This run uses the IHP SG13G2 PDK with a modified .lib file. The gates' delay, capacitance and power values were changed, so the results differ from those of the original IHP SG13G2. The other PDK files (.lef, .gds, wire RC) are unchanged.

===== config.mk =====
export PLATFORM = ihp-sg13g2
export DESIGN_NAME = control_sequencer
export DESIGN_NICKNAME = d
export VERILOG_FILES = /design/src/rtl/control_sequencer.sv
export SDC_FILE = /design/constraint.sdc
export NUM_CORES = 1
export LEC_CHECK = 0
export ABC_AREA = 1
export BUFFER_PORTS_ARGS = -buffer_cell sg13g2_buf_2
export CORE_ASPECT_RATIO = 1.75
export CORE_UTILIZATION = 54
export CTS_BUF_LIST = sg13g2_buf_8 sg13g2_buf_16
export DETAILED_ROUTE_END_ITERATION = 16
export GPL_TIMING_DRIVEN = 0
export LIB_FILES = /design/modified/sg13g2_stdcell_typ_1p20V_25C.lib
export PLACE_DENSITY = 0.81
export RECOVER_POWER = 50
export SLEW_MARGIN = 20
export SYNTH_ARGS = -nofsm -noshare
export SYNTH_HDL_FRONTEND = slang
export SYNTH_SLANG_ARGS = --single-unit

===== constraint.sdc =====
create_clock -name clk -period 1.05 [get_ports clk]
set_clock_uncertainty 0.05 [all_clocks]
set_input_delay 0.21 -clock clk [delete_from_list [all_inputs] [get_ports clk]]
set_output_delay 0.21 -clock clk [all_outputs]
set_load 0.02 [all_outputs]

===== src/rtl/control_sequencer.sv =====
// control_sequencer: multi-cycle control FSM for the RISC-V datapath, with
// data-memory ready handshake and timeout, halt detection and a retire counter.
module control_sequencer #(
  parameter int CNT_W       = 32,
  parameter int MEM_TIMEOUT = 15
) (
  input  logic             clk,
  input  logic             rst,
  input  logic             start,
  input  logic [2:0]       Opcode,
  input  logic             z,
  input  logic             mem_ready,
  output logic             beq,
  output logic             mem_read,
  output logic             mem_write,
  output logic             alu_src,
  output logic             mem_to_reg,
  output logic             reg_write,
  output logic [1:0]       alu_op,
  output logic             pc_write,
  output logic             busy,
  output logic             halted,
  output logic             err,
  output logic [CNT_W-1:0] instr_count,
  output logic [2:0]       state
);
  typedef enum logic [2:0] {IDLE, FETCH, DECODE, EXEC, MEM, WB, HALT} state_t;
  state_t           state_q, state_d;
  logic [2:0]       ir_op_q, ir_op_d;
  logic [7:0]       wait_q, wait_d;
  logic             err_q, err_d;
  logic [CNT_W-1:0] cnt_q;
  logic             is_r, is_ld, is_sd, is_beq, in_ex;
  assign is_r   = ~ir_op_q[2];
  assign is_ld  = ir_op_q == 3'b100;
  assign is_sd  = ir_op_q == 3'b101;
  assign is_beq = ir_op_q == 3'b110;
  assign in_ex  = state_q == EXEC || state_q == MEM || state_q == WB;
  always_comb begin
    state_d = state_q;
    ir_op_d = ir_op_q;
    wait_d  = wait_q;
    err_d   = err_q;
    case (state_q)
      IDLE:    state_d = start ? FETCH : IDLE;
      FETCH: begin
        state_d = DECODE;
        ir_op_d = Opcode;
      end
      DECODE:  state_d = &ir_op_q ? HALT : EXEC;
      EXEC: begin
        state_d = is_r ? WB : is_beq ? FETCH : MEM;
        wait_d  = 8'd0;
      end
      MEM:
        if (mem_ready) state_d = is_ld ? WB : FETCH;
        else if (wait_q == 8'(MEM_TIMEOUT - 1)) begin
          state_d = HALT;
          err_d   = 1'b1;
        end else wait_d = wait_q + 8'd1;
      WB:      state_d = FETCH;
      default: state_d = state_q;
    endcase
  end
  always_ff @(posedge clk or posedge rst)
    if (rst) begin
      state_q <= IDLE;
      ir_op_q <= 3'b000;
      wait_q  <= 8'd0;
      err_q   <= 1'b0;
      cnt_q   <= '0;
    end else begin
      state_q <= state_d;
      ir_op_q <= ir_op_d;
      wait_q  <= wait_d;
      err_q   <= err_d;
      if (pc_write) cnt_q <= cnt_q + CNT_W'(1);
    end
  // sd retires in the MEM cycle that sees mem_ready, so its strobe follows mem_ready
  assign pc_write    = (state_q == EXEC && is_beq) || state_q == WB || (state_q == MEM && is_sd && mem_ready);
  assign beq         = state_q == EXEC && is_beq;
  assign mem_read    = state_q == MEM && is_ld;
  assign mem_write   = state_q == MEM && is_sd;
  assign reg_write   = state_q == WB;
  assign mem_to_reg  = state_q == WB && is_ld;
  assign alu_src     = in_ex && (is_ld || is_sd);
  assign alu_op      = !in_ex ? 2'b00 : is_r ? ir_op_q[1:0] : is_beq ? 2'b01 : 2'b00;
  assign busy        = state_q != IDLE && state_q != HALT;
  assign halted      = state_q == HALT;
  assign err         = err_q;
  assign instr_count = cnt_q;
  assign state       = state_q;
endmodule


===== ihp-sg13g2_excerpts/config.mk =====
# Some lines of ihp-sg13g2/config.mk
# The design's config.mk overrides what is set with ?=.
export DONT_USE_CELLS += \
sg13g2_lgcp_1 \
sg13g2_sighold \
sg13g2_slgcp_1 \
sg13g2_dfrbp_2
export MIN_ROUTING_LAYER    ?= Metal2
export MAX_ROUTING_LAYER    ?= Metal5

===== ihp-sg13g2_excerpts/tech.lef =====
# Some lines of ihp-sg13g2/lef/sg13g2_tech.lef
LAYER Metal2
  TYPE ROUTING ;
  DIRECTION VERTICAL ;
  PITCH 0.48 ;
  WIDTH 0.20 ;
END Metal2
LAYER Metal3
  TYPE ROUTING ;
  DIRECTION HORIZONTAL ;
  PITCH 0.42 ;
  WIDTH 0.20 ;
END Metal3
LAYER Metal4
  TYPE ROUTING ;
  DIRECTION VERTICAL ;
  PITCH 0.48 ;
  WIDTH 0.20 ;
END Metal4
LAYER Metal5
  TYPE ROUTING ;
  DIRECTION HORIZONTAL ;
  PITCH 0.42 ;
  WIDTH 0.20 ;
END Metal5
# Some lines of ihp-sg13g2/lef/sg13g2_stdcell.lef
SITE CoreSite
  CLASS CORE ;
  SIZE 0.48 BY 3.78 ;
END CoreSite

===== ihp-sg13g2_excerpts/setRC.tcl =====
# Some lines of ihp-sg13g2/setRC.tcl
# kohm/um and pF/um, for estimates until the routed wires are extracted.
set_layer_rc -layer Metal2 -resistance 2.53519E-03 -capacitance 1.69121E-04
set_layer_rc -layer Metal3 -resistance 1.54329E-03 -capacitance 1.82832E-04
set_layer_rc -layer Metal4 -resistance 6.31424E-04 -capacitance 1.66454E-04
set_layer_rc -layer Metal5 -resistance 6.84051E-04 -capacitance 8.57431E-05
set_wire_rc -signal -resistance 2.07259E-03 -capacitance 1.73072E-04
set_wire_rc -clock -resistance 2.48603E-03 -capacitance 1.44812E-04

===== ihp-sg13g2_excerpts/modified/cells.lib =====
/* modified .lib (not the original values) */
/* Excerpt of the modified library that the flow read. It holds, for a selection of cell families,
   the type with the most total area after synthesis (run 1). It also covers part of the worst setup
   path after layout (run 1). Some of that path's arcs have their delay table, with only the index
   points near the path's slews and loads. The other tables are samples, cut to their first index
   points. Other cells, attributes and tables are omitted. */
/* /design/modified/sg13g2_stdcell_typ_1p20V_25C.lib (modified) */
library (sg13g2_stdcell_typ_1p20V_25C) {
  delay_model : table_lookup;
  capacitive_load_unit (1,pf);
  leakage_power_unit : "1pW";
  time_unit : "1ns";
  voltage_unit : "1V";
  input_threshold_pct_fall : 50;
  input_threshold_pct_rise : 50;
  nom_voltage : 1.2;
  output_threshold_pct_fall : 50;
  output_threshold_pct_rise : 50;
  slew_lower_threshold_pct_fall : 20;
  slew_lower_threshold_pct_rise : 20;
  slew_upper_threshold_pct_fall : 80;
  slew_upper_threshold_pct_rise : 80;
  power_lut_template (POWER_7x7ds1) {
    variable_1 : input_transition_time;
    variable_2 : total_output_net_capacitance;
  }
  lu_table_template (TIMING_DELAY_7x7ds1) {
    variable_1 : input_net_transition;
    variable_2 : total_output_net_capacitance;
  }
  power_lut_template (passive_POWER_7x1ds1) {
    variable_1 : input_transition_time;
  }
  cell (sg13g2_a21oi_1) {
    area : 9.072;
    cell_leakage_power : 78.9891;
    pin (Y) {
      direction : "output";
      function : "!((A1*A2)+B1)";
      timing () {
        related_pin : "A1";
        timing_sense : negative_unate;
        timing_type : combinational;
        cell_rise (TIMING_DELAY_7x7ds1) {
          index_1 ("0.0186, 0.0966");
          index_2 ("0.001, 0.0234");
          values ( \
            "0.041281, 0.157259", \
            "0.0639301, 0.185823" \
          );
        }
      }
    }
    pin (A1) {
      direction : "input";
      capacitance : 0.00271253;
    }
    pin (A2) {
      direction : "input";
      capacitance : 0.00274454;
    }
    pin (B1) {
      direction : "input";
      capacitance : 0.00259046;
    }
  }
  cell (sg13g2_buf_2) {
    area : 9.072;
    pin (X) {
      direction : "output";
      function : "A";
      timing () {
        related_pin : "A";
        timing_sense : positive_unate;
        timing_type : combinational;
        cell_rise (TIMING_DELAY_7x7ds1) {
          index_1 ("0.0186, 0.0966, 0.174");
          index_2 ("0.001, 0.0468");
          values ( \
            "0.0403692, 0.0908654", \
            "0.067326, 0.118601", \
            "0.0847678, 0.137109" \
          );
        }
      }
    }
    pin (A) {
      direction : "input";
      capacitance : 0.00227876;
    }
  }
  cell (sg13g2_buf_4) {
    area : 14.5152;
    cell_leakage_power : 317.113;
    pin (X) {
      direction : "output";
      function : "A";
    }
    pin (A) {
      direction : "input";
      capacitance : 0.00322087;
    }
  }
  cell (sg13g2_dfrbpq_1) {
    area : 48.9888;
    cell_leakage_power : 316.52;
    pin (Q) {
      direction : "output";
      function : "IQ";
    }
    pin (CLK) {
      direction : "input";
      capacitance : 0.00210496;
      internal_power () {
        rise_power (passive_POWER_7x1ds1) {
          index_1 ("0.0186, 0.0966, 0.174");
          values ( \
            "0.0129248, 0.0124728, 0.0125037" \
          );
        }
      }
    }
    pin (D) {
      direction : "input";
      capacitance : 0.00107891;
    }
    pin (RESET_B) {
      direction : "input";
      capacitance : 0.00386586;
    }
    ff (IQ,IQN) {
      clear : "RESET_B'";
      clocked_on : "CLK";
      next_state : "D";
    }
  }
  cell (sg13g2_dfrbpq_2) {
    area : 50.8032;
    pin (Q) {
      direction : "output";
      function : "IQ";
      timing () {
        related_pin : "CLK";
        timing_sense : non_unate;
        timing_type : rising_edge;
        cell_fall (TIMING_DELAY_7x7ds1) {
          index_1 ("0.0186, 0.0966, 0.174");
          index_2 ("0.001, 0.0468");
          values ( \
            "0.120093, 0.165002", \
            "0.147149, 0.192005", \
            "0.165375, 0.210228" \
          );
        }
      }
    }
    pin (CLK) {
      direction : "input";
      capacitance : 0.00211209;
    }
    pin (D) {
      direction : "input";
      capacitance : 0.00108169;
    }
    pin (RESET_B) {
      direction : "input";
      capacitance : 0.00389935;
    }
    ff (IQ,IQN) {
      clear : "RESET_B'";
      clocked_on : "CLK";
      next_state : "D";
    }
  }
  cell (sg13g2_inv_1) {
    area : 5.4432;
    cell_leakage_power : 48.5125;
    pin (Y) {
      direction : "output";
      function : "!(A)";
      internal_power () {
        related_pin : "A";
        rise_power (POWER_7x7ds1) {
          index_1 ("0.0186, 0.0966");
          index_2 ("0.001, 0.0234");
          values ( \
            "0.00235347, 0.00302642", \
            "0.00235278, 0.00265182" \
          );
        }
      }
    }
    pin (A) {
      direction : "input";
      capacitance : 0.00275275;
    }
  }
  cell (sg13g2_inv_2) {
    area : 7.2576;
    pin (Y) {
      direction : "output";
      function : "!(A)";
      timing () {
        related_pin : "A";
        timing_sense : negative_unate;
        timing_type : combinational;
        cell_rise (TIMING_DELAY_7x7ds1) {
          index_1 ("0.0186, 0.0966");
          index_2 ("0.001, 0.0468, 0.078");
          values ( \
            "0.015736, 0.0741858, 0.112243", \
            "0.0296239, 0.11151, 0.151093" \
          );
        }
      }
    }
    pin (A) {
      direction : "input";
      capacitance : 0.00544788;
    }
  }
  cell (sg13g2_nand2_1) {
    area : 7.2576;
    cell_leakage_power : 93.4324;
    pin (Y) {
      direction : "output";
      function : "!(A*B)";
      timing () {
        related_pin : "B";
        timing_sense : negative_unate;
        timing_type : combinational;
        cell_rise (TIMING_DELAY_7x7ds1) {
          index_1 ("0.0186, 0.0966, 0.174");
          index_2 ("0.001, 0.0234");
          values ( \
            "0.016417, 0.0559469", \
            "0.0323867, 0.0827533", \
            "0.0408815, 0.104222" \
          );
        }
      }
      internal_power () {
        related_pin : "B";
        rise_power (POWER_7x7ds1) {
          index_1 ("0.0186, 0.0966, 0.174");
          index_2 ("0.001, 0.0234, 0.039");
          values ( \
            "0.00222505, 0.00239335, 0.00236519", \
            "0.00205104, 0.00223807, 0.002244", \
            "0.00218375, 0.00216773, 0.00221006" \
          );
        }
      }
    }
    pin (A) {
      direction : "input";
      capacitance : 0.0023376;
    }
    pin (B) {
      direction : "input";
      capacitance : 0.00241228;
    }
  }
  cell (sg13g2_nor2_1) {
    area : 7.2576;
    cell_leakage_power : 62.1926;
    pin (Y) {
      direction : "output";
      function : "!(A+B)";
    }
    pin (A) {
      direction : "input";
      capacitance : 0.00261498;
    }
    pin (B) {
      direction : "input";
      capacitance : 0.00251039;
    }
  }
  cell (sg13g2_nor2_2) {
    area : 10.8864;
    pin (Y) {
      direction : "output";
      function : "!(A+B)";
      timing () {
        related_pin : "B";
        timing_sense : negative_unate;
        timing_type : combinational;
        cell_rise (TIMING_DELAY_7x7ds1) {
          index_1 ("0.0186, 0.0966, 0.174");
          index_2 ("0.001, 0.0234");
          values ( \
            "0.0251593, 0.0804469", \
            "0.0417838, 0.107926", \
            "0.0503383, 0.130907" \
          );
        }
      }
    }
    pin (A) {
      direction : "input";
      capacitance : 0.00499086;
    }
    pin (B) {
      direction : "input";
      capacitance : 0.00481972;
    }
  }
  cell (sg13g2_o21ai_1) {
    area : 9.072;
    cell_leakage_power : 131.706;
    pin (Y) {
      direction : "output";
      function : "!((A1+A2)*B1)";
      timing () {
        related_pin : "A1";
        timing_sense : negative_unate;
        timing_type : combinational;
        cell_rise (TIMING_DELAY_7x7ds1) {
          index_1 ("0.0186, 0.0966, 0.174");
          index_2 ("0.001, 0.0234, 0.039");
          values ( \
            "0.0521364, 0.174429, 0.258168", \
            "0.0743717, 0.199705, 0.283664", \
            "0.0888295, 0.221337, 0.305603" \
          );
        }
      }
    }
    pin (A1) {
      direction : "input";
      capacitance : 0.00310183;
    }
    pin (A2) {
      direction : "input";
      capacitance : 0.00307335;
    }
    pin (B1) {
      direction : "input";
      capacitance : 0.00295286;
    }
  }
  cell (sg13g2_or2_1) {
    area : 9.072;
    cell_leakage_power : 130.98;
    pin (X) {
      direction : "output";
      function : "(A+B)";
      timing () {
        related_pin : "A";
        timing_sense : positive_unate;
        timing_type : combinational;
        cell_rise (TIMING_DELAY_7x7ds1) {
          index_1 ("0.0186, 0.0966, 0.174");
          index_2 ("0.001, 0.0234");
          values ( \
            "0.049039, 0.106437", \
            "0.0813714, 0.139224", \
            "0.102222, 0.160832" \
          );
        }
      }
    }
    pin (A) {
      direction : "input";
      capacitance : 0.00167875;
    }
    pin (B) {
      direction : "input";
      capacitance : 0.00156204;
    }
  }
  cell (sg13g2_xnor2_1) {
    area : 14.5152;
    cell_leakage_power : 179.186;
    pin (Y) {
      direction : "output";
      function : "!(A^B)";
      timing () {
        related_pin : "A";
        timing_sense : non_unate;
        timing_type : combinational;
        cell_rise (TIMING_DELAY_7x7ds1) {
          index_1 ("0.0186, 0.0966");
          index_2 ("0.001, 0.0234, 0.039");
          values ( \
            "0.0391652, 0.134219, 0.19897", \
            "0.0589952, 0.15738, 0.222393" \
          );
        }
      }
    }
    pin (A) {
      direction : "input";
      capacitance : 0.00483474;
    }
    pin (B) {
      direction : "input";
      capacitance : 0.00437595;
    }
  }
}

Results with the modified .lib:
Use of the excerpt's cells after synthesis (run 1) --
Instances and area:
- dfrbpq_1 | count 47, area of all instances 2302.5 µm²
- nand2_1 | count 50, area of all instances 362.9 µm²
- inv_1 | count 40, area of all instances 217.7 µm²
- xnor2_1 | count 14, area of all instances 203.2 µm²
- o21ai_1 | count 13, area of all instances 117.9 µm²
- nor2_1 | count 16, area of all instances 116.1 µm²
- a21oi_1 | count 8, area of all instances 72.6 µm²
- nor2_2 | count 3, area of all instances 32.7 µm²
- inv_2 | count 4, area of all instances 29.0 µm²
- buf_4 | count 1, area of all instances 14.5 µm²
- or2_1 | count 1, area of all instances 9.1 µm²
- types not in the excerpt (13) | count 70, area of all instances 740.1 µm²
- total | count 267, area of all instances 4218.3 µm²

Worst setup path after layout (run 1), arc by arc --
Loads are pin plus wire capacitance. Wire resistance can move a delay away from a plain table lookup.
Start of the path: path kind register -> register, launch clock arrival 0.1111 ns
Arc by arc:
- dfrbpq_2 | arc CLK to Q, edge in and out rise to fall, wire delay to the input 0.0000 ns, input slew 0.0184 ns, load capacitance 0.0300 pF, cell delay 0.1480 ns, arrival at the output 0.2591 ns
- inv_2 | arc A to Y, edge in and out fall to rise, wire delay to the input 0.0006 ns, input slew 0.0422 ns, load capacitance 0.0165 pF, cell delay 0.0421 ns, arrival at the output 0.3018 ns
- nand3_1 | arc A to Y, edge in and out rise to fall, wire delay to the input 0.0001 ns, input slew 0.0381 ns, load capacitance 0.0037 pF, cell delay 0.0415 ns, arrival at the output 0.3434 ns
- buf_4 | arc A to X, edge in and out fall to fall, wire delay to the input 0.0000 ns, input slew 0.0353 ns, load capacitance 0.0267 pF, cell delay 0.0634 ns, arrival at the output 0.4068 ns
- nor2_2 | arc B to Y, edge in and out fall to rise, wire delay to the input 0.0003 ns, input slew 0.0248 ns, load capacitance 0.0071 pF, cell delay 0.0418 ns, arrival at the output 0.4490 ns
- nand2_1 | arc A to Y, edge in and out rise to fall, wire delay to the input 0.0000 ns, input slew 0.0400 ns, load capacitance 0.0053 pF, cell delay 0.0344 ns, arrival at the output 0.4834 ns
- nand2_2 | arc B to Y, edge in and out fall to rise, wire delay to the input 0.0000 ns, input slew 0.0276 ns, load capacitance 0.0146 pF, cell delay 0.0294 ns, arrival at the output 0.5128 ns
- buf_2 | arc A to X, edge in and out rise to rise, wire delay to the input 0.0003 ns, input slew 0.0264 ns, load capacitance 0.0368 pF, cell delay 0.0824 ns, arrival at the output 0.5955 ns
- nand4_1 | arc A to Y, edge in and out rise to fall, wire delay to the input 0.0006 ns, input slew 0.0604 ns, load capacitance 0.0102 pF, cell delay 0.0904 ns, arrival at the output 0.6865 ns
- buf_2 | arc A to X, edge in and out fall to fall, wire delay to the input 0.0001 ns, input slew 0.0899 ns, load capacitance 0.0123 pF, cell delay 0.0789 ns, arrival at the output 0.7655 ns
- nor2_2 | arc B to Y, edge in and out fall to rise, wire delay to the input 0.0002 ns, input slew 0.0238 ns, load capacitance 0.0097 pF, cell delay 0.0480 ns, arrival at the output 0.8137 ns
- nand4_1 | arc A to Y, edge in and out rise to fall, wire delay to the input 0.0001 ns, input slew 0.0464 ns, load capacitance 0.0064 pF, cell delay 0.0685 ns, arrival at the output 0.8822 ns
- nand2_1 | arc B to Y, edge in and out fall to rise, wire delay to the input 0.0001 ns, input slew 0.0662 ns, load capacitance 0.0034 pF, cell delay 0.0311 ns, arrival at the output 0.9135 ns
- inv_1 | arc A to Y, edge in and out rise to fall, wire delay to the input 0.0000 ns, input slew 0.0225 ns, load capacitance 0.0036 pF, cell delay 0.0239 ns, arrival at the output 0.9374 ns
End of the path: arrival time 0.9374 ns, required time 1.0298 ns, setup slack 0.0924 ns

Results with the modified .lib:
==> results.json, run 1 <==
{
  "worst_slack_ns": 0.0924,
  "yosysTopAreaCell": "dfrbpq_1",
  "syn-instance-count": 267,
  "hold_viol": 0,
  "htreeDepth": 3,
  "min_to": "err$_DFFE_PP0P_",
  "post-dp-hpwl_um": 5830,
  "yosysSeqAreaShare": 0.546,
  "grt-ovfl-total": 0,
  "design_area_um2": 4960,
  "wl_um": 7260,
  "port-buffer-count": 53,
  "end_kind": "flip-flop",
  "grt_pass1_vias": 1883,
  "clock_latency_ns": 0.11,
  "die_w_um": 102,
  "p_per_area_nw_per_um2": 797,
  "path_class": "flip-flop to flip-flop",
  "taps": 0,
  "dpl_cell_area_um2": 4760,
  "die_area_um2": 15500,
  "most-common-layout-cells": "50 x nand2_1, 44 x dfrbpq_1, 41 x inv_1",
  "cts_buffer_depth": 2,
  "reg2reg_from": "state[0]$_DFFE_PP0P_",
  "wl_per_cell_um": 21.2,
  "drc_errors": 0,
  "syn_area_um2": 4220,
  "grt_max_degree": 9,
  "first_pass_iters": 5,
  "cts_tree": "done",
  "synth_nets": 275,
  "path_clk_slew_ns": 0.02,
  "drt_iter0_markers": 96,
  "dp_slack_ns": -0.00923,
  "arrival_ns": 0.94,
  "hold_buffers": 0,
  "fin_nets": 351,
  "slew_headroom": 0.879,
  "r2r_end": "instr_count[30]$_DFFE_PP0P_",
  "fin_cells": 342,
  "drive_gt1_frac": 0.158,
  "drv_slew": 0,
  "max-vdd-ir-drop_uv": 9210,
  "finalSetupTns_ns": 0,
  "die_y_um": 152,
  "setup_viol": 0,
  "diodes": 0,
  "vias_per_cell": 5.57,
  "avgSynthCellArea_um2": 15.8,
  "fmax_ghz": 1.04,
  "period_needed_ns": 0.958,
  "antenna_left": 0,
  "grt_util_all_layers": 0.0706,
  "min_from": "err$_DFFE_PP0P_",
  "layout.cells.most_common": "nand2_1",
  "flow.area_growth_from_synthesis_pct": 17.6,
  "synth_seq_cells": 47,
  "cap_violations": 0,
  "status": "complete, no violations",
  "fp-row-count": 30,
  "grt_pass1_wl_um": 12100,
  "io_pins": 55,
  "power_mw": 3.95,
  "synth_top_area_share": 0.546,
  "drv_fanout": 0,
  "rr_worst_depth": 13,
  "crit_fanout": 8,
  "final_util": 0.660,
  "timing.final.crit_share": 0.912,
  "core-area_um2": 7510,
  "hold_path_depth": 1,
  "crit_required_ns": 1.03,
  "synth_area_leaders": "dfrbpq_1 55%, nand2_1 8.6%, inv_1 5.2%",
  "hold_path.class": "flip-flop to flip-flop",
  "whs_ns": 0.138,
  "rsz0062_at_grt": "false",
  "synth_cell_types": 24,
  "cts-root-buf": "buf_8",
  "antenna_found_initial": 0,
  "start_util": 0.562,
  "gp_congestion": 0.541,
  "vias": 1906,
  "clock_sinks": 47,
  "cp-start-kind": "flip-flop",
  "dp.cells": 328,
  "leakage_nw": 120,
  "tightestPinTransition_ns": 0.303,
  "ys.warnings.count": 1,
  "regToRegSetupSlack_ns": 0.09,
  "cts_buffers": 9
}
[Yosys cell counts]
cell type and n:
nand2_1 50, dfrbpq_1 47, inv_1 40, nand3_1 17, nor2_1 16, xnor2_1 14, o21ai_1 13, nand2b_1 10
xor2_1 9, a21oi_1 8, nor3_1 7, nor2b_1 6, nand4_1 5, a22oi_1 4, inv_2 4, nand2_2 3
nor2_2 3, a21o_1 2, nor2b_2 2, nor3_2 2, nor4_1 2, buf_4 1, inv_4 1, or2_1 1
[sequential cells by signal, summed over array words and instances, names as in the netlist]
name         flops
ir_op_q          3
instr_count     32
err              1
wait_q           8
state            3
[where the power goes]
part | internal (mW) | total (mW) | switching, mW
clock network | 0.842 | 1.20 | 0.357
registers | 2.71 | 2.71 | 0.000376
logic | 0.0148 | 0.0392 | 0.0244
[logic make-up after synthesis]
logic type,after synthesis,synth area share
and+or+nand+nor,124,0.249
DFF,47,0.546
buffers and inverters,46,0.0645
AOI/OAI and AO/OA,27,0.0615
xor gates and xnor gates,23,0.0791
[worst max-delay path: stages (launching register included)]
cell	delay, ns
dfrbpq_2	0.15
inv_2	0.04
nand3_1	0.04
buf_4	0.06
nor2_2	0.04
nand2_1	0.03
nand2_2	0.03
buf_2	0.08
nand4_1	0.09
buf_2	0.08
nor2_2	0.05
nand4_1	0.07
nand2_1	0.03
inv_1	0.02
[metal layers]
layer | wire length, µm | part of all wire | global-route usage | up-vias
Metal1 | - | - | - | 1036
Metal2 | 4120 | 0.57 | 0.203 | 813
Metal3 | 2810 | 0.39 | 0.0942 | 57
Metal4 | 320 | 0.044 | 0 | 0
Metal5 | 0 | 0 | 0 | -
[layout make-up]
| cell class | instances | area (µm²) |
|---|---|---|
| repair buffers | 65 | 519 |
| fillers | 406 | 2550 |
| inverters | 45 | 258 |
| multi-input cells | 174 | 1640 |
| flip-flops and latches | 47 | 2310 |
| clock inverters | 1 | 5.44 |
| plain buffers | 1 | 14.5 |
| clock buffers | 9 | 212 |
[how the worst max path moves through the flow]
stage	start	to	slack, ns	depth (start not counted)
floorplan	rst	err$_DFFE_PP0P_	0.12	1
global route	state[2]$_DFFE_PP0P_	instr_count[30]$_DFFE_PP0P_	0.001	12
global placement	rst	instr_count[20]$_DFFE_PP0P_	-0.17	2
finish	state[0]$_DFFE_PP0P_	instr_count[30]$_DFFE_PP0P_	0.09	13
CTS	state[1]$_DFFE_PP0P_	instr_count[30]$_DFFE_PP0P_	0.006	11
detailed placement	state[1]$_DFFE_PP0P_	instr_count[29]$_DFFE_PP0P_	-0.009	9
[timing repair]
| action | 4_1_cts | 5_1_grt |
|---|---|---|
| gates resized for setup | 0 | 5 |
| setup endpoints to repair | 2 | 17 |
| pin swaps | 1 | 2 |
| setup buffers | 1 | 3 |
Note: power is estimated with default switching activity, not from simulation.
==> inputs of run 2 (changes only) <==
--- a/config.mk
+++ b/config.mk
@@ -5,15 +5,14 @@
 export SDC_FILE = /design/constraint.sdc
 export NUM_CORES = 1
 export LEC_CHECK = 0
-export ABC_AREA = 1
 export BUFFER_PORTS_ARGS = -buffer_cell sg13g2_buf_2
 export CORE_ASPECT_RATIO = 1.75
-export CORE_UTILIZATION = 54
+export CORE_UTILIZATION = 50
 export CTS_BUF_LIST = sg13g2_buf_8 sg13g2_buf_16
 export DETAILED_ROUTE_END_ITERATION = 16
 export GPL_TIMING_DRIVEN = 0
 export LIB_FILES = /design/modified/sg13g2_stdcell_typ_1p20V_25C.lib
-export PLACE_DENSITY = 0.81
+export PLACE_DENSITY = 0.75
 export RECOVER_POWER = 50
 export SLEW_MARGIN = 20
 export SYNTH_ARGS = -nofsm -noshare
Results with the modified .lib:
==> run 2 against run 1 <==
Sequential share of layout area is 3.5 points lower. Clock power hardly changed. Non-clock buffer count rose by 42. Final area is 8.3% higher. Die area grew 6.0%. Count of clock-buffer cells in the layout did not move. Cell count down 0.29%. Worst hold slack lost 0.0018 ns. Register-to-register slack got worse by 0.06 ns. Critical path type unchanged. First-iteration DRC count is 78% higher. Largest power group unchanged.
==> results.json, run 2 <==
{
  "wl_metal4_um": 329,
  "wl_metal3_um": 3030,
  "hold_viol": 0,
  "synth_compound_area_frac": 0.0553,
  "cp-start-kind": "flip-flop",
  "cts_buffers": 9,
  "drv_slew": 0,
  "die_w_um": 105,
  "die_area_um2": 16400,
  "p_sw_frac": 0.0958,
  "hold_path.class": "flip-flop to flip-flop",
  "diodes": 0,
  "start_util": 0.523,
  "end_kind": "flip-flop",
  "rsz0062_at_grt": "true",
  "cts_buffer_depth": 2,
  "max-vdd-ir-drop_uv": 5620,
  "antenna_found_initial": 0,
  "p_per_area_nw_per_um2": 754,
  "antenna_left": 0,
  "period_needed_ns": 1.02,
  "synth.area.mux_share": 0.0171,
  "core-area_um2": 8100,
  "slew_headroom": 0.921,
  "grt_pass1_vias": 1837,
  "grt_util_all_layers": 0.0706,
  "ys.warnings.count": 1,
  "synth_seq_cells": 47,
  "timing.final.crit_share": 0.968,
  "fmax_ghz": 0.983,
  "fillers": 409,
  "gp_congestion": 0.522,
  "crit_fanout": 8,
  "p_seq_frac": 0.693,
  "drv_fanout": 0,
  "power_mw": 4.05,
  "tightestPinTransition_ns": 0.197,
  "avgSynthCellArea_um2": 18.4,
  "synth.most_common_cell": "dfrbpq_1",
  "clock_latency_ns": 0.11,
  "arrival_ns": 0.99,
  "leakage_nw": 137,
  "post-dp-hpwl_um": 5920,
  "grt_pass1_wl_um": 12500,
  "cap_violations": 0,
  "fin_cells": 341,
  "first_pass_iters": 4,
  "drt_iter0_markers": 171,
  "synth_top_area_share": 0.544,
  "htreeDepth": 3,
  "syn-instance-count": 230,
  "ys_top_cells_by_count": "47 x dfrbpq_1, 27 x xnor2_1, 22 x nand2_1, 19 x nand3_1, 18 x o21ai_1",
  "wl_per_cell_um": 23.7,
  "synth_nets": 238,
  "io_pins": 55,
  "most-common-layout-cells": "78 x buf_1, 43 x dfrbpq_1, 27 x xnor2_1",
  "p_sw_mw": 0.388,
  "multi_input_area_um2": 1810,
  "worst_slack_ns": 0.0331,
  "p_comb_frac": 0.010,
  "grt_max_degree": 9,
  "ff_latch_area_um2": 2310,
  "vias_per_cell": 5.79,
  "drive_gt1_frac": 0.161,
  "largest_reg_flops": 32,
  "wl_metal2_um": 4720,
  "synth_cell_types": 28,
  "die_y_um": 157,
  "grt-ovfl-total": 0,
  "cts-root-buf": "buf_8",
  "taps": 0,
  "fp-row-count": 31,
  "flow.area_growth_from_synthesis_pct": 26.8,
  "synth_comb_area_leader": "simple AND/OR/NAND/NOR gates",
  "port-buffer-count": 53,
  "intPower_mw": 3.66,
  "hold_buffers": 0,
  "clock_sinks": 47,
  "dp.cells": 296,
  "setup_viol": 0,
  "cts_tree": "done",
  "synth-xor-area-share": 0.113,
  "yosysTopAreaCell": "dfrbpq_1",
  "path_clk_slew_ns": 0.02,
  "ys.flop_type": "dfrbpq_1",
  "status": "complete, no violations",
  "synth_simple_gate_area_share": 0.237,
  "syn_area_um2": 4230,
  "drc_errors": 0,
  "fin_nets": 350,
  "dp_slack_ns": -0.314,
  "synth_area_leaders": "dfrbpq_1 54%, xnor2_1 9.3%, nand3_1 4.1%",
  "vias": 1976,
  "layout.cells.most_common": "buf_1",
  "pwr-share-clk": 0.297,
  "whs_ns": 0.136,
  "wl_um": 8070,
  "yosysSeqAreaShare": 0.544,
  "path_class": "flip-flop to flip-flop",
  "crit_required_ns": 1.03
}
[run 2: path summary, 6_finish.rpt]
path	from	endpoint	slack (ns)	depth (start not counted)
worst max register to register	instr_count[7]$_DFFE_PP0P_	instr_count[22]$_DFFE_PP0P_	0.03	8
worst min-delay path	err$_DFFE_PP0P_	err$_DFFE_PP0P_	0.14	1
min in group asynchronous	rst	instr_count[9]$_DFFE_PP0P_	0.30	3
worst max-delay path	instr_count[7]$_DFFE_PP0P_	instr_count[22]$_DFFE_PP0P_	0.03	8
worst min register to register	err$_DFFE_PP0P_	err$_DFFE_PP0P_	0.14	1
max in group asynchronous	rst	instr_count[8]$_DFFE_PP0P_	0.17	6
[run 2: through the flow]
step	area, µm²	utilization	TNS (ns)
finish	5370	0.663	0
global route	5370	0.663	-0.222
CTS	5160	0.638	0
detailed placement	4810	0.594	-5.12
global placement	4720	0.582	-8.15
floorplan	4230	-	0
[run 2: timing repair]
action                     4_1_cts  5_1_grt
setup buffers                   11       25
hold endpoints to repair         0        0
cloned                           0        0
pin swaps                        7       13
gates resized for setup         13       17
setup endpoints to repair       34       26
[run 2: area by class of cell]
| type | count | area share |
|---|---|---|
| Inverter | 8 | 0.00811 |
| Clock inverter | 1 | 0.00101 |
| Buffer | 6 | 0.0145 |
| Clock buffer | 9 | 0.0395 |
| Sequential cell | 47 | 0.430 |
| Multi-Input combinational cell | 168 | 0.337 |
| Timing Repair Buffer | 102 | 0.170 |
[run 2: logic make-up after synthesis]
group	Yosys count
simple gates	106
flops	47
xor+xnor	33
compound gates	25
buf+inv	15
mux	4
[run 2: power groups by stage]
| stage | Clock, mW | Combinational (mW) | Sequential (mW) |
|---|---|---|---|
| after detailed placement | 0 | 0.0421 | 2.82 |
| after global routing | 1.30 | 0.0447 | 2.80 |
| after CTS | 1.23 | 0.0420 | 2.80 |
| final | 1.20 | 0.0397 | 2.81 |
| after global placement | 0 | 0.0331 | 2.82 |
| after floorplan | 0 | 0.0145 | 2.82 |
[run 2: critical path, cell delays in order, from the launching register on]
cell and delay (ns):
dfrbpq_1 0.15, and3_1 0.12, and3_2 0.14, nand4_1 0.09
nor3_2 0.14, buf_8 0.08, buf_16 0.05, nand3_1 0.05
xnor2_1 0.07
[run 2: per-layer routing]
metal   track usage  up-vias  part of all wire
Metal5            0        -                 0
Metal4            0        0             0.041
Metal2        0.205      873              0.58
Metal3       0.0917       55              0.37
Metal1            -     1048                 -
==> inputs of run 3 (changes only) <==
--- a/config.mk
+++ b/config.mk
@@ -14,6 +14,7 @@
 export LIB_FILES = /design/modified/sg13g2_stdcell_typ_1p20V_25C.lib
 export PLACE_DENSITY = 0.75
 export RECOVER_POWER = 50
+export SETUP_SLACK_MARGIN = 0.5
 export SLEW_MARGIN = 20
 export SYNTH_ARGS = -nofsm -noshare
 export SYNTH_HDL_FRONTEND = slang
Results with the modified .lib:
==> run 3 against run 2 <==
The run now ends with negative setup slack unresolved. Sequential cell count unchanged. Count of clock-buffer cells in the layout unchanged. Clock power up 8%. Critical path depth up 4. Final area up 28%. Die area unchanged. Fmax down 13%. First-iteration DRC count up 54%. Worst hold slack better by 0.014 ns. Total power up 2.4%. Via count up 26%. Critical path type unchanged. Largest power group unchanged.
==> results.json, run 3 (synthesis results as in run 2) <==
{
  "p_seq_frac": 0.678,
  "path_depth": 12,
  "ff_latch_area_um2": 2360,
  "wl_metal3_um": 4120,
  "cts_buffer_depth": 2,
  "htreeDepth": 3,
  "p_sw_frac": 0.109,
  "fin_cells": 396,
  "arrival_ns": 1.15,
  "fp-row-count": 31,
  "intPower_mw": 3.70,
  "layout.cells.most_common": "buf_1",
  "multi_input_area_um2": 1920,
  "whs_ns": 0.150,
  "wl_metal2_um": 6360,
  "hold_path.class": "flip-flop to flip-flop",
  "die_w_um": 105,
  "p_comb_frac": 0.012,
  "vias_per_cell": 6.28,
  "antenna_left": 0,
  "fillers": 241,
  "rr_worst_depth": 12,
  "critPathTopFamily": "buffers and inverters",
  "regToRegSetupSlack_ns": -0.12,
  "critPathSlowestCell": "dfrbpq_1",
  "grt_pass1_vias": 2208,
  "grt-ovfl-total": 0,
  "setup_viol": 33,
  "die_y_um": 157,
  "grt_util_all_layers": 0.0887,
  "finalSetupTns_ns": -1.42,
  "reg2reg_from": "ir_op_q[2]$_DFFE_PP0P_",
  "most-common-layout-cells": "67 x buf_1, 61 x buf_8, 33 x buf_2",
  "die_area_um2": 16400,
  "cp-start-kind": "flip-flop",
  "drv_fanout": 0,
  "violations": "negative setup slack",
  "drc_errors": 0,
  "path_class": "flip-flop to flip-flop",
  "path_buf_inv": 6,
  "slew_headroom": 0.934,
  "cts_buffers": 9,
  "vias": 2486,
  "hold_path_depth": 1,
  "fin_nets": 400,
  "cap_violations": 0,
  "period_needed_ns": 1.17,
  "drive_gt1_frac": 0.432,
  "crit_required_ns": 1.02,
  "wl_metal4_um": 1090,
  "p_sw_mw": 0.451,
  "start_util": 0.523,
  "p_per_area_nw_per_um2": 605,
  "endpoint": "instr_count[23]$_DFFE_PP0P_",
  "drv_slew": 0,
  "critical-path-max-stage-delay_ns": 0.13,
  "hold_viol": 0,
  "diodes": 0,
  "dp.cells": 297,
  "leakage_nw": 130,
  "grt_pass1_wl_um": 15500,
  "path_cells": "buf_8 -> buf_16 -> nand3_1 -> nor3_2 -> a22oi_1 -> buf_1 -> nor3_2 -> buf_2 -> buf_8 -> buf_16 -> nand3_1 -> xnor2_1",
  "rsz0062_at_grt": "true",
  "io_pins": 55,
  "clock_latency_ns": 0.11,
  "tightestPinTransition_ns": 0.164,
  "path_clk_slew_ns": 0.02,
  "cts_tree": "done",
  "cts-root-buf": "buf_8",
  "fmax_ghz": 0.853,
  "max-vdd-ir-drop_uv": 6510,
  "taps": 0,
  "wl_um": 11600,
  "end_kind": "flip-flop",
  "worst_slack_ns": -0.122,
  "first_pass_iters": 4,
  "grt_max_degree": 9,
  "post-dp-hpwl_um": 5740,
  "crit_fanout": 8,
  "clock_sinks": 47,
  "largest_reg_flops": 32,
  "drt_iter0_markers": 264,
  "antenna_found_initial": 0,
  "flow.area_growth_from_synthesis_pct": 61.9,
  "core-area_um2": 8100,
  "pwr-share-clk": 0.310,
  "startpoint": "ir_op_q[2]$_DFFE_PP0P_",
  "hold_buffers": 0,
  "r2r_end": "instr_count[23]$_DFFE_PP0P_",
  "port-buffer-count": 53,
  "status": "complete, but fails checks",
  "gp_congestion": 0.528,
  "wl_per_cell_um": 29.3,
  "timing.final.crit_share": 1.12
}
## run 3: area by class of cell
cell class | count | area share
multi-input combinational | 168 | 0.280
inverter | 8 | 0.00767
clock buffer | 9 | 0.0310
sequential | 47 | 0.344
buffer | 7 | 0.0198
clock inverter | 6 | 0.00476
timing repair buffer | 151 | 0.313
## run 3: power groups by stage
stage	registers (mW)	logic, mW	clock network, mW
after detailed placement	2.82	0.0437	0
final	2.81	0.0488	1.29
after floorplan	2.82	0.0153	0
after global routing	2.81	0.0521	1.38
after global placement	2.82	0.0339	0
after CTS	2.81	0.0497	1.28
## run 3: stage by stage
step | power [mW] | util | instance area, µm² | worst slack (ns)
final | 4.15 | 0.847 | 6860 | -0.122
after global routing | 4.24 | 0.847 | 6860 | -0.179
after CTS | 4.14 | 0.795 | 6440 | 0.00812
after detailed placement | 2.87 | 0.606 | 4910 | -0.256
after global placement | 2.86 | 0.594 | 4810 | -0.0408
after floorplan | 2.84 | - | 4330 | 0.0419
## run 3: what timing repair did
action / CTS / global route
resized for setup: 119 / 32
pin swaps: 17 / 24
setup endpoints to repair: 126 / 116
endpoints found under the hold margin: 0 / 0
setup buffers: 52 / 32
## run 3: routing by layer
metal | part of all wire | global-route usage | vias up
Metal1 | - | - | 1152
Metal2 | 0.55 | 0.260 | 1166
Metal3 | 0.36 | 0.110 | 163
Metal4 | 0.094 | 0.00418 | 5
Metal5 | 0.0016 | 0 | -
## run 3: how the worst min path moves through the flow
stage | to | start
6_report | err$_DFFE_PP0P_ | err$_DFFE_PP0P_
5_1_grt | ir_op_q[1]$_DFFE_PP0P_ | Opcode[1]
4_1_cts | err$_DFFE_PP0P_ | err$_DFFE_PP0P_
3_5_place_dp | err$_DFFE_PP0P_ | err$_DFFE_PP0P_
3_3_place_gp | err$_DFFE_PP0P_ | err$_DFFE_PP0P_
2_1_floorplan | wait_q[1]$_DFFE_PP0P_ | wait_q[1]$_DFFE_PP0P_
